$ cat src/rtl/detect_payload_capture.sv
// Payload capture stage behind the 111000000111 sequence detector: after each detect pulse,
// de-serialises the next PAYLOAD_W bits (LSB first) onto a valid/ready output.
module detect_payload_capture #(
    parameter int unsigned PAYLOAD_W = 8,
    parameter int unsigned CNT_W     = 8
) (
    input  logic                 clk,
    input  logic                 rst,
    input  logic                 x_i,
    input  logic                 det_i,
    input  logic                 ready_i,
    output logic [PAYLOAD_W-1:0] data_o,
    output logic                 valid_o,
    output logic                 busy_o,
    output logic                 overflow_o,
    output logic [CNT_W-1:0]     frame_cnt_o
);

    localparam int unsigned BitCntW = (PAYLOAD_W > 1) ? $clog2(PAYLOAD_W) : 1;
    localparam logic [BitCntW-1:0] LastBit = BitCntW'(PAYLOAD_W - 1);

    typedef enum logic {StHunt, StCapture} state_t;

    state_t               state, state_next;
    logic [BitCntW-1:0]   bit_cnt, bit_cnt_next;
    logic [PAYLOAD_W-1:0] payload, payload_next;
    logic                 complete;

    logic [PAYLOAD_W-1:0] data_next;
    logic                 valid_next;
    logic                 overflow_next;
    logic [CNT_W-1:0]     frame_cnt_next;

    // Capture FSM; det_i is deliberately ignored outside HUNT since the payload may hold the sync word.
    always_comb begin
        state_next   = state;
        bit_cnt_next = bit_cnt;
        payload_next = payload;
        complete     = 1'b0;
        unique case (state)
            StHunt: begin
                if (det_i) begin
                    payload_next    = '0;
                    payload_next[0] = x_i;
                    if (PAYLOAD_W == 1) begin
                        complete = 1'b1;
                    end else begin
                        state_next   = StCapture;
                        bit_cnt_next = BitCntW'(1);
                    end
                end
            end
            StCapture: begin
                for (int i = 0; i < PAYLOAD_W; i++) begin
                    if (BitCntW'(i) == bit_cnt) begin
                        payload_next[i] = x_i;
                    end
                end
                if (bit_cnt == LastBit) begin
                    complete     = 1'b1;
                    state_next   = StHunt;
                    bit_cnt_next = '0;
                end else begin
                    bit_cnt_next = bit_cnt + BitCntW'(1);
                end
            end
            default: state_next = StHunt;
        endcase
    end

    // Output register: a completed frame loads if the slot is free or being emptied this edge.
    always_comb begin
        data_next      = data_o;
        valid_next     = valid_o;
        overflow_next  = 1'b0;
        frame_cnt_next = frame_cnt_o;
        if (valid_o && ready_i) begin
            valid_next = 1'b0;
        end
        if (complete) begin
            if (!valid_o || ready_i) begin
                data_next      = payload_next;
                valid_next     = 1'b1;
                frame_cnt_next = frame_cnt_o + CNT_W'(1);
            end else begin
                overflow_next = 1'b1;
            end
        end
    end

    always_ff @(posedge clk or posedge rst) begin
        if (rst) begin
            state       <= StHunt;
            bit_cnt     <= '0;
            payload     <= '0;
            data_o      <= '0;
            valid_o     <= 1'b0;
            overflow_o  <= 1'b0;
            frame_cnt_o <= '0;
        end else begin
            state       <= state_next;
            bit_cnt     <= bit_cnt_next;
            payload     <= payload_next;
            data_o      <= data_next;
            valid_o     <= valid_next;
            overflow_o  <= overflow_next;
            frame_cnt_o <= frame_cnt_next;
        end
    end

    assign busy_o = (state == StCapture);

endmodule

$ cat config.mk
export PLATFORM = asap7
export DESIGN_NAME = detect_payload_capture
export DESIGN_NICKNAME = d
export VERILOG_FILES = /design/src/rtl/detect_payload_capture.sv
export SDC_FILE = /design/constraint.sdc
export NUM_CORES = 1
export LEC_CHECK = 0
export BUFFER_PORTS_ARGS = -buffer_cell BUFx2_ASAP7_75t_R
export CAP_MARGIN = 20
export CELL_PAD_IN_SITES_DETAIL_PLACEMENT = 0
export CELL_PAD_IN_SITES_GLOBAL_PLACEMENT = 1
export CORE_ASPECT_RATIO = 0.9
export CORE_MARGIN = 3
export CORE_UTILIZATION = 35
export CORNER = WC
export CTS_CLUSTER_SIZE = 20
export DETAILED_ROUTE_END_ITERATION = 10
export PLACE_DENSITY = 0.65
export SYNTH_ARGS = -nofsm -noshare
export SYNTH_HDL_FRONTEND = slang
export SYNTH_SLANG_ARGS = --single-unit
$ cat constraint.sdc
# times in ps, capacitances in fF
create_clock -name clk -period 605 [get_ports clk]
set_clock_uncertainty 15 [all_clocks]
set_input_delay 121 -clock clk [delete_from_list [all_inputs] [get_ports clk]]
set_output_delay 121 -clock clk [all_outputs]
set_load 5 [all_outputs]
==> impl.org, run 1 <==
** Layout
- Signed area change from the synthesized netlist to the final layout :: 19.9%
- In the final layout, the share of cells above drive strength 1 is 30.9%.
- The sequential cells in the finished layout cover a total of 11.0 sq um.
- Number of filler instances in the final layout :: 313
- The multi-input combinational cells in the finished layout cover a total of 7.87 sq um.
- Inserted Diodes :: 0
- Finished Core Util :: 44.3%
- The net count of the finished layout is 198.

** Pwr
- Relative contribution of sequential cells to total power :: 38.3%
- Clock power share :: 10.1%
- Cell internal power was estimated by the tool at 0.000140 W.
- Sw Ratio :: 42.4%
- Maximum vdd ir drop :: 1.57 mV
- For this design the total switching power over the nets is 0.000103 W.
- Leakage power :: 202 nW
- Pwr/cell area :: 9630 mW/mm^2
- Proportion of power drawn by combinational gates :: 51.6%

** Clock network
- CTS built an H-tree with a depth of 2.
- TritonCTS clock tree :: built
- No sink is reached through more buffers than the 2 on the longest clock path.
- In this run, post-CTS repair resized a total of 0 instances.
- Clock network latency to the later pin of the worst-skew pair :: 73 ps
- CTS placed an instance of BUFx2 at the clock tree root.
- Total clock buffers created by CTS :: 5
- Number of buffers inserted to repair setup after CTS :: 0
- Clock slew at reported path FFs :: 43 ps
- For this design, the CTS-stage hold fixing added 0 buffers.
- The tree built by TritonCTS fans out to 29 sinks.

** Drt
- Once detail routing completed, the nets flagged for antenna violations numbered 0.
- Vias/cell :: 5.50
- Mean routed wirelength per cell :: 1.67 um
- Detailed Route Iter0 Violations :: 45
- The pre-antenna-repair detailed-routing pass consisted of 3 iterations.
- Final wirelength :: 412 um
- Drt drc :: 0
- Total number of vias :: 1352

** Placed design
- Dpl ws :: 127 ps
- Detailed placement ended at an HPWL of 312 um.
- Buffers on Ports :: 23
- Routability Congestion :: 0.507

** Timing
- Post-layout worst setup margin :: 116 ps
- The hold violation count in the final report is 0.
- Time the worst path needs with I/O delays and setup :: 489 ps
- Final Setup Violations :: 0
- Tightest slew margin relative to the limit :: 38.0%
- The number of slew-limit violations in the final report was 0.
- Post-Route Setup TNS :: 0 ps
- Transition at the pin with the smallest max-transition slack :: 198 ps
- Unrepaired setup endpoints after global routing :: false
- Of the available clock period, the critical path in the final layout requires 80.8%.
- For this run, the top clock speed supported by timing is 2050 MHz.
- Hold slack final :: 65.8 ps

** GRT
- In the global route stage, M3 resource usage came out at 4.86%.
- Global routing used 1.97% of the available M4 tracks.
- The global routing stage identified its most utilized layer as M2.
- Number of global-route vias before repair :: 1265
- Entering global routing, the biggest net connects 30 pins.
- Global routing consumed, over all layers together, 2.79% of the routing resources.
- First-pass GRT wire length :: 668 um
- M2 demand-to-capacity share in global routing :: 6.03%
- Overall overflow remaining after global route :: 0

** Logic synthesis
- Dominant cell by count in the synthesized netlist :: DFFASRHQNx1
- Fraction of synthesis flops using an asynchronous set or reset pin :: 100%
- Post-synth top flop :: DFFASRHQNx1
- Ranking of synthesized cells by instance count :: DFFASRHQNx1 (29), INVx1 (26), NAND2x1 (11)
- Counting flops and latches in the post-synthesis netlist gives 29.
- Post-Syn Area per Cell :: 0.147 sq um
- For this run, the register share of the synthesized area comes to 52.3%.
- The mapped netlist covers 21.0 sq um.
- After synthesis, the cell types taking the most area are DFFASRHQNx1 (52%), INVx1 (5.4%), NAND2x1 (4.6%).
- Post-synth top area share :: 52.3%
- The biggest area contributor in the post-synthesis netlist is DFFASRHQNx1.
- Number of distinct library cell variants in the gate-level netlist after synthesis :: 26
- Syn Inst Count :: 143
- Yosys Warn Count :: 1

** Setup path
- For the worst flop-to-flop path, the logic depth is 4.
- Startpoint types :: flop
- Crit path kind :: flop to flop
- STA puts the critical path data required time at 634 ps.
- The worst register-to-register path has a setup slack of 116 ps.
- Critical Path End Type :: flop
- At the worst endpoint, the arrival time is 518 ps.
- Along the worst path, the maximum fanout reaches 10.

** Floorplanning
- Effective utilization at floorplan :: 37.0%
- Count of standard-cell rows :: 26
- The floorplan step set the die width to 14.2 um.
- Measured along the y axis, the die boundary spans 13.4 um.
- The core region is 56.9 sq um.
- Pin placement for this block handled 24 I/O pins.
- Die area :: 189 sq um

** Min path
- Min-delay worst type :: input pin to flop
- Hold path cells :: 3

** Run status
- Outcome :: complete, no violations

** Flow run
- The tool flagged a number of max-cap violations equal to 0.
-- power groups by stage --
stage | clock network (W) | registers, W | logic [W]
6_report | 0.0000245 | 0.0000931 | 0.000125
5_1_grt | 0.0000264 | 0.0000948 | 0.000133
4_1_cts | 0.0000250 | 0.0000932 | 0.000127
3_5_place_dp | 0 | 0.0000944 | 0.000127
3_3_place_gp | 0 | 0.0000940 | 0.000126
2_1_floorplan | 0 | 0.0000893 | 0.000110
-- cells in the final DEF (no fill, tap or decap) --
cell,count
AND5x1,1
AND3x1,2
NAND2x1,11
OR3x1,3
OR2x4,1
AND2x2,7
INVx1,25
XNOR2x2,3
AOI21x1,1
XNOR2x1,2
OR2x2,2
NOR2x1,7
AO21x1,6
BUFx2,33
AO32x1,3
TIEHIx1,29
AND4x1,2
OAI21x1,5
OR4x2,3
OA21x2,9
AND4x2,1
OR4x1,7
AO22x1,1
INVx2,1
DFFASRHQNx1,29
-- cells by family (layout without fill, tap and decap cells) --
logic type	after synthesis	in the layout	share of synthesized area, %
other	1	29	0.208
flip-flops	29	29	52.3
buffers and inverters	36	59	10.1
AND/OR/NAND/NOR	47	47	21.0
XOR/XNOR	5	5	3.95
AO/OA/AOI/OAI	25	25	12.5
-- worst max-delay path, cell delays in order (launching register included) --
cell and delay, ps:
DFFASRHQNx1 143, OR4x1 94, OR4x1 96, OR3x1 63
XNOR2x2 47
-- metal layers --
layer	wire length, um	up-vias	part of all wire [%]
M5	10	0	2.4
M7	0	-	0
M2	166	752	40
M1	-	524	-
M4	45	18	11
M3	189	58	46
M6	0	0	0
-- worst paths after layout --
path / from / to
worst max-delay path: bit_cnt[1]$_DFFE_PP0P_ / frame_cnt_o[7]$_DFFE_PP0P_
min in group asynchronous: rst / data_o[4]$_DFFE_PP0P_
worst min-delay path: x_i / payload[0]$_DFF_PP0_
worst min register to register: data_o[0]$_DFFE_PP0P_ / data_o[0]$_DFFE_PP0P_
worst max register to register: bit_cnt[1]$_DFFE_PP0P_ / frame_cnt_o[7]$_DFFE_PP0P_
max in group asynchronous: rst / valid_o$_DFF_PP0_
-- registers in the layout, summed over array words and instances, names as in the netlist --
| signal | cells |
|---|---|
| data_o | 8 |
| bit_cnt | 3 |
| payload | 7 |
| overflow_o | 1 |
| frame_cnt_o | 8 |
| valid_o | 1 |
| busy_o | 1 |
-- final cells by class --
cell class                      count  area share (%)
Sequential cell                    29            43.6
Timing Repair Buffer               25            7.23
Tie cell                           29            5.03
Inverter                           26            4.57
Clock buffer                        8            2.31
Tap cell                           52            6.02
Multi-Input combinational cell     77            31.2
-- per-stage QoR --
stage | power (W) | cell area [sq um] | cells
floorplan | 0.000199 | 22.2 | 171
global placement | 0.000220 | 24.6 | 238
detailed placement | 0.000221 | 24.6 | 238
CTS | 0.000245 | 25.2 | 246
global route | 0.000254 | 25.2 | 246
finish | 0.000243 | 25.2 | 246
(Power assumes the default switching activity.)
==> run 2, diff against run 1 <==
==> constraint.sdc (replaced) <==
# times in ps, capacitances in fF
create_clock -name clk -period 460 [get_ports clk]
set_clock_uncertainty 15 [all_clocks]
set_input_delay 92 -clock clk [delete_from_list [all_inputs] [get_ports clk]]
set_output_delay 92 -clock clk [all_outputs]
set_load 5 [all_outputs]
==> run 2 against run 1 <==
Compared with the run above: global-route usage shrank 0.080 points; count of clock-buffer cells in the layout shrank 1; first-iteration DRC count grew 44%; final area up 1.0%; wire length grew 0.97%; power is 34% higher; clock power up 42%; die area stayed put; register-to-register slack lost 63 ps; worst setup slack lost 83 ps.
==> impl.org, run 2 (synthesis gave the netlist of run 1 again) <==
** Setup path
- Critical R2R Launch :: busy_o$_DFF_PP0_ (was bit_cnt[1]$_DFFE_PP0P_)
- The top fanout value on the critical path was 13 (was 10).
- The capturing element type of the critical path was an output port (was flop).
- Data required time of the critical path :: 353 ps (was 634 ps)
- The critical path startpoint category is a flop (unchanged).
- The path type of the worst setup path was flop to output port (was flop to flop).
- The reg-to-reg endpoint was frame_cnt_o[7]$_DFFE_PP0P_ (unchanged).
- The count of cells along the worst register-to-register path was 4 (unchanged).
- The register-to-register path setup slack is 53 ps (was 116 ps).
- Data arrival time at the worst-slack endpoint :: 320 ps (was 518 ps)

** Timing
- The worst-case hold slack is 38.2 ps (was 65.8 ps).
- The hold violation count in the final report is 0 (unchanged).
- Derived from the worst setup path, the maximum achievable clock frequency is 2340 MHz.
- Unrepaired setup endpoints after global routing :: false (unchanged)
- Time the worst path needs with I/O delays and setup :: 427 ps
- The tightest slew margin relative to the limit was 39.2% (was 38.0%).
- Post-Route Setup TNS :: 0 ps (unchanged)
- The final critical path takes up 92.8% of the cycle.
- The slew at the pin closest to its max-slew limit came to 194 ps (was 198 ps).
- The final count of negative-setup-slack endpoints is 0 (unchanged).
- Number of pins exceeding their max-slew limit in the final report :: 0 (unchanged)

** Placed design
- Hpwl dp :: 319 um (was 312 um)
- Routability Congestion :: 0.507 (about the same)
- The count of input and output buffers came to 23 (unchanged).

** Clock network
- The insertion delay to the later sink of the worst-skew pair is 72 ps (was 73 ps).
- The number of buffers created by CTS is 5 (unchanged).
- Number of clock sinks :: 29 (unchanged)
- # hold bufs at CTS :: 0 (unchanged)
- CTS root buf :: BUFx2 (unchanged)
- The TritonCTS clock tree is built (unchanged).
- Clock Tree Buf Depth :: 2 (unchanged)
- Number of buffers inserted to repair setup after CTS :: 0 (unchanged)
- Clock slew at reported path FFs :: 40 ps (was 43 ps)
- Post-cts resize count :: 0 (unchanged)
- Total number of H-tree levels :: 2 (unchanged)

** Drt
- Final wirelength :: 416 um (was 412 um)
- The average wire per standard cell was 1.68 um (was 1.67 um).
- The violation count after the first detailed-route iteration is 65 (was 45).
- The routed via count came to 1381 (was 1352).
- Antenna viol nets, final :: 0 (unchanged)
- Count of TritonRoute iterations in the first routing pass :: 4 (was 3)
- Drt drc :: 0 (unchanged)
- The vias per cell came to 5.57 (was 5.50).

** Layout
- The count of inserted antenna diode cells is 0 (unchanged).
- Largest registers in the final layout: data_o x8, frame_cnt_o x8, payload x7 (unchanged).
- The fill cell instance count of the final layout came to 313 (unchanged).
- Fraction of layout instances using a drive strength above 1 :: 32.1% (was 30.9%)
- Most frequent standard cell in the layout excluding fill and tap cells :: BUFx2 (unchanged)
- The sequential cell area is 11.0 sq um (unchanged).
- Signed area change from the synthesized netlist to the final layout :: 21.2% (was 19.9%)
- The final-stage net count was 201 (was 198).
- Most used cells in the layout excluding fill and tap cells: BUFx2 (34), DFFASRHQNx1 (29), TIEHIx1 (29), INVx1 (24), NAND2x1 (11) (was BUFx2 (33), DFFASRHQNx1 (29), TIEHIx1 (29), INVx1 (25), NAND2x1 (11)).
- Multi-input gate area in the final layout :: 7.87 sq um (unchanged)

** Pwr
- The power density over cell area came to 12700 mW/mm^2 (was 9630 mW/mm^2).
- The reported leakage power came to 207 nW (was 202 nW).
- The worst vdd rail ir drop is 2.07 mV (was 1.57 mV).

** GRT
- Number of global-route vias before repair :: 1319 (was 1265)
- The global router's overall resource usage was 2.71% (was 2.79%).
- First-pass GRT wire length :: 657 um (was 668 um)
- Overall overflow remaining after global route :: 0 (unchanged)
- Largest net degree at the start of global routing :: 30 (unchanged)

** Min path
- The end point of the worst hold path was payload[0]$_DFF_PP0_ (unchanged).
- The launch point of the worst hold path was x_i (unchanged).
- Min-delay worst type :: input pin to flop (unchanged)
- Hold path cells :: 3 (unchanged)

** Floorplanning
- The number of rows in the core area came to 26 (unchanged).
- The effective utilization at floorplan was 37.0% (unchanged).
- Core Footprint :: 56.9 sq um (unchanged)
- The x dimension of the die was 14.2 um (unchanged).
- The total die area is 189 sq um (unchanged).
- Die boundary height :: 13.4 um (unchanged)
- Boundary pin count :: 24 (unchanged)

** Flow run
- The count of maximum capacitance violations is 0 (unchanged).

** Run status
- Outcome :: complete, no violations (unchanged)
[run 2: cell types whose count changed in the layout (fill, tap and decap cells not counted), sizes merged]
| cell | change |
|---|---|
| BUF | +2 |
[run 2: per-layer routing]
layer	vias up	routed length (um)	share of wire [%]	GRT usage, %
M7	-	0	0	0
M6	0	0	0	0
M5	0	15	3.6	1.02
M4	17	43	10	1.74
M3	59	200	48	5.03
M2	774	157	38	5.51
M1	531	-	-	-
[run 2: how the worst max path moves through the flow]
stage,startpoint,cells past startpoint,slack [ps],to
4_1_cts,busy_o$_DFF_PP0_,3,9,busy_o
5_1_grt,busy_o$_DFF_PP0_,3,11,busy_o
3_5_place_dp,busy_o$_DFF_PP0_,4,59,frame_cnt_o[7]$_DFFE_PP0P_
2_1_floorplan,bit_cnt[1]$_DFFE_PP0P_,7,7,frame_cnt_o[7]$_DFFE_PP0P_
6_report,busy_o$_DFF_PP0_,3,33,busy_o
3_3_place_gp,busy_o$_DFF_PP0_,4,65,frame_cnt_o[7]$_DFFE_PP0P_
[run 2: where the power goes]
part | total, W | switching (W) | leakage [nW] | internal [W]
sequential | 0.000118 | 0.0000191 | 70.6 | 0.0000984
combinational | 0.000172 | 0.0000981 | 128 | 0.0000738
clock | 0.0000347 | 0.0000187 | 8.96 | 0.0000160
total | 0.000324 | 0.000136 | 207 | 0.000188
[run 2: cell type report]
class	instances	share of cell area [%]
Clock buffer	7	2.40
Sequential cell	29	43.2
Timing Repair Buffer	28	8.01
Tie cell	29	4.98
Multi-Input combinational cell	77	30.9
Tap cell	52	5.95
Inverter	26	4.58
[run 2: per-stage QoR]
stage               utilization (%)  area, sq um  cells  worst slack (ps)  power (W)
detailed placement             43.7         24.8    241              58.6   0.000294
global placement               43.7         24.8    241              65.3   0.000292
finish                         44.8         25.5    248              33.3   0.000324
CTS                            44.8         25.5    248              8.71   0.000328
floorplan                         -         22.2    171              6.86   0.000262
global route                   44.8         25.5    248              11.0   0.000339
[run 2: worst max-delay path, cell delays in order (launching register included)]
cell	delay [ps]
DFFASRHQNx1	99
BUFx2	62
INVx2	34
BUFx2	50
==> run 3, diff against run 2 <==
--- a/config.mk
+++ b/config.mk
@@ -15,6 +15,7 @@
 export CORNER = WC
 export CTS_CLUSTER_SIZE = 20
 export DETAILED_ROUTE_END_ITERATION = 10
+export MAX_ROUTING_LAYER = M5
 export PLACE_DENSITY = 0.65
 export SYNTH_ARGS = -nofsm -noshare
 export SYNTH_HDL_FRONTEND = slang
==> constraint.sdc (replaced) <==
# times in ps, capacitances in fF
create_clock -name clk -period 540 [get_ports clk]
set_clock_uncertainty 15 [all_clocks]
set_input_delay 108 -clock clk [delete_from_list [all_inputs] [get_ports clk]]
set_output_delay 108 -clock clk [all_outputs]
set_load 5 [all_outputs]
==> run 3 against run 2 <==
Compared with the run above: critical path depth is the same; worst setup slack gained 43 ps; die area is the same; register-to-register slack gained 51 ps; first-iteration DRC count grew 1.5%; global-route usage grew 0.95 points; power shrank 12%; final cell count is the same; highest routed layer unchanged.
==> impl.org, run 3 (synthesis gave the netlist of run 1 again) <==
** Run status
- Outcome: complete, no violations (unchanged).

** Layout
- The fraction of layout instances using a drive strength above 1 came to 31.6% (was 32.1%).
- Largest registers in the final layout: data_o x8, frame_cnt_o x8, payload x7 (unchanged).
- The most common cell after layout, fill and taps aside was BUFx2 (unchanged).
- Number of filler instances in the final layout :: 309 (was 313)
- Most used cells in the layout excluding fill and tap cells: BUFx2 (32), DFFASRHQNx1 (29), TIEHIx1 (29), INVx1 (25), NAND2x1 (11) (was BUFx2 (34), DFFASRHQNx1 (29), TIEHIx1 (29), INVx1 (24), NAND2x1 (11)).
- Final net count :: 200 (was 201)
- Inserted Diodes :: 0 (unchanged)
- The area added between synthesis and finish is 22.2% (was 21.2%).

** Floorplanning
- Count of standard-cell rows :: 26 (unchanged)
- Die boundary height :: 13.4 um (unchanged)
- Core Footprint :: 56.9 sq um (unchanged)
- The x dimension of the die came to 14.2 um (unchanged).
- The effective utilization at floorplan came to 37.0% (unchanged).
- The number of I/O pins came to 24 (unchanged).
- The total die area is 189 sq um (unchanged).

** Timing
- Unrepaired setup endpoints after global routing :: false (unchanged)
- Highest achievable clock rate :: 2150 MHz
- The slew at the pin closest to its max-slew limit was 190 ps (was 194 ps).
- The summed negative setup slack over all endpoints was 0 ps (unchanged).
- Number of pins exceeding their max-slew limit in the final report :: 0 (unchanged)
- Final-report hold violation count :: 0 (unchanged)
- Final Setup Violations :: 0 (unchanged)
- The worst path needs 464 ps of the cycle, external delays included.
- Post-layout worst setup margin :: 75.9 ps (was 33.3 ps)
- The tightest slew margin relative to the limit is 40.6% (was 39.2%).
- Of the available clock period, the critical path in the final layout requires 85.9%.

** Drt
- Detailed Route Iter0 Violations :: 66 (was 65)
- The residual antenna-violating net count after detailed routing is 0 (unchanged).
- The number of remaining DRC errors was 0 (unchanged).
- Mean routed wirelength per cell :: 1.65 um (was 1.68 um)
- Total number of vias :: 1340 (was 1381)
- Vias/cell :: 5.40 (was 5.57)
- The final wirelength was 408 um (was 416 um).
- The detailed-router iteration count before antenna repair came to 3 (was 4).

** Flow run
- Number of violations of the max-capacitance limit :: 0 (unchanged)

** Placed design
- The final estimated routing congestion in global placement came to 0.529 (was 0.507).
- Hpwl dp :: 314 um (was 319 um)
- The pre-CTS worst setup slack came to 113 ps (was 58.6 ps).
- The count of input and output buffers was 23 (unchanged).

** GRT
- Most congested layer reported by global routing :: M2 (unchanged)
- Overall overflow remaining after global route :: 0 (unchanged)
- Global routing M3 resource utilization :: 5.12% (was 5.03%)
- The M4 demand-to-capacity share in global routing was 2.08% (was 1.74%).
- Largest net degree at the start of global routing :: 30 (unchanged)
- The fraction of M2 tracks used by global routing is 5.87% (was 5.51%).
- The via count of the first global-routing pass came to 1323 (was 1319).
- Overall Global Routing Usage :: 3.66% (was 2.71%)
- First-pass GRT wire length :: 680 um (was 657 um)

** Pwr
- Maximum vdd ir drop :: 1.74 mV (was 2.07 mV)
- The power density over cell area is 11100 mW/mm^2 (was 12700 mW/mm^2).
- The reported leakage power came to 212 nW (was 207 nW).

** Clock network
- # hold bufs at CTS :: 0 (unchanged)
- The root cell of the clock tree is BUFx2 (unchanged).
- Total number of H-tree levels :: 2 (unchanged)
- The TritonCTS clock tree is built (unchanged).
- Total clock buffers created by CTS :: 5 (unchanged)
- The CTS sink count is 29 (unchanged).
- The count of cells resized by post-cts repair came to 0 (unchanged).
- Number of buffers inserted to repair setup after CTS :: 0 (unchanged)
- The clock transition time at the flip-flop clock pins of the worst setup and hold paths came to 43 ps (was 40 ps).
- The buffer depth of the longest clock path was 2 (unchanged).
- Clock network latency to the later pin of the worst-skew pair :: 72 ps (about the same)

** Setup path
- Data required time of the critical path :: 417 ps (was 353 ps)
- The register-to-register path setup slack was 104 ps (was 53 ps).
- The capturing element type of the critical path is an output port (unchanged).
- Crit path capture :: busy_o (unchanged)
- Reg2Reg Depth :: 4 (unchanged)
- Crit path kind :: flop to output port (unchanged)
- Biggest fanout along the worst timing path :: 13 (unchanged)
- Critical R2R Launch :: busy_o$_DFF_PP0_ (unchanged)
- Data arrival time at the worst-slack endpoint :: 341 ps (was 320 ps)
- The start point of the critical path is busy_o$_DFF_PP0_ (unchanged).
- The reg-to-reg endpoint was frame_cnt_o[7]$_DFFE_PP0P_ (unchanged).
- Startpoint types :: flop (unchanged)

** Min path
- Min-delay worst type :: input pin to flop (unchanged)
- Startpoint of the tightest hold check path :: ready_i (was x_i)
run 3: changes by cell type in the layout (fill, tap and decap cells not counted):
| cell | delta |
|---|---|
| BUFx2 | -2 |
| INVx1 | +1 |
| BUFx10 | +1 |
| BUFx8 | +1 |
| INVx2 | -1 |
run 3: final cells by class:
| cell class | count | area (sq um) | share of cell area [%] |
|---|---|---|---|
| well taps | 52 | 1.52 | 5.90 |
| inverters | 26 | 1.15 | 4.48 |
| tie cells | 29 | 1.27 | 4.94 |
| multi-input cells | 77 | 7.87 | 30.6 |
| flip-flops and latches | 29 | 11.0 | 42.8 |
| clock buffers | 8 | 0.919 | 3.58 |
| repair buffers | 27 | 1.97 | 7.66 |
run 3: stage by stage:
stage                     instance area (sq um)  utilization (%)  hold slack [ps]  power (W)  std cells
after CTS                                  25.7             45.2             52.4   0.000289        248
final                                      25.7             45.2             55.5   0.000285        248
after global placement                     24.8             43.6             70.4   0.000249        240
after floorplan                            22.2                -             66.1   0.000223        171
after detailed placement                   24.8             43.6             72.8   0.000249        240
after global routing                       25.7             45.2             49.0   0.000300        248
run 3: layer usage:
layer	wire (um)	part of all wire (%)
M7	0	0
M6	0	0
M5	11	2.7
M4	47	12
M2	152	37
M3	197	48
run 3: worst min-delay path by stage:
stage / endpoint / cells past startpoint
finish: valid_o$_DFF_PP0_ / 3
global route: payload[0]$_DFF_PP0_ / 3
CTS: valid_o$_DFF_PP0_ / 3
detailed placement: data_o[0]$_DFFE_PP0P_ / 1
global placement: data_o[0]$_DFFE_PP0P_ / 1
floorplan: data_o[0]$_DFFE_PP0P_ / 1
run 3: power breakdown:
group	internal [W]	leakage, nW	switching, W
registers	0.0000838	70.6	0.0000164
clock network	0.0000231	15.6	0.0000164
logic	0.0000625	126	0.0000830
total	0.000169	212	0.000116
run 3: critical path, cell delays in order (launching register included):
cell and delay, ps:
DFFASRHQNx1 102, BUFx2 61, INVx1 47, BUFx2 56
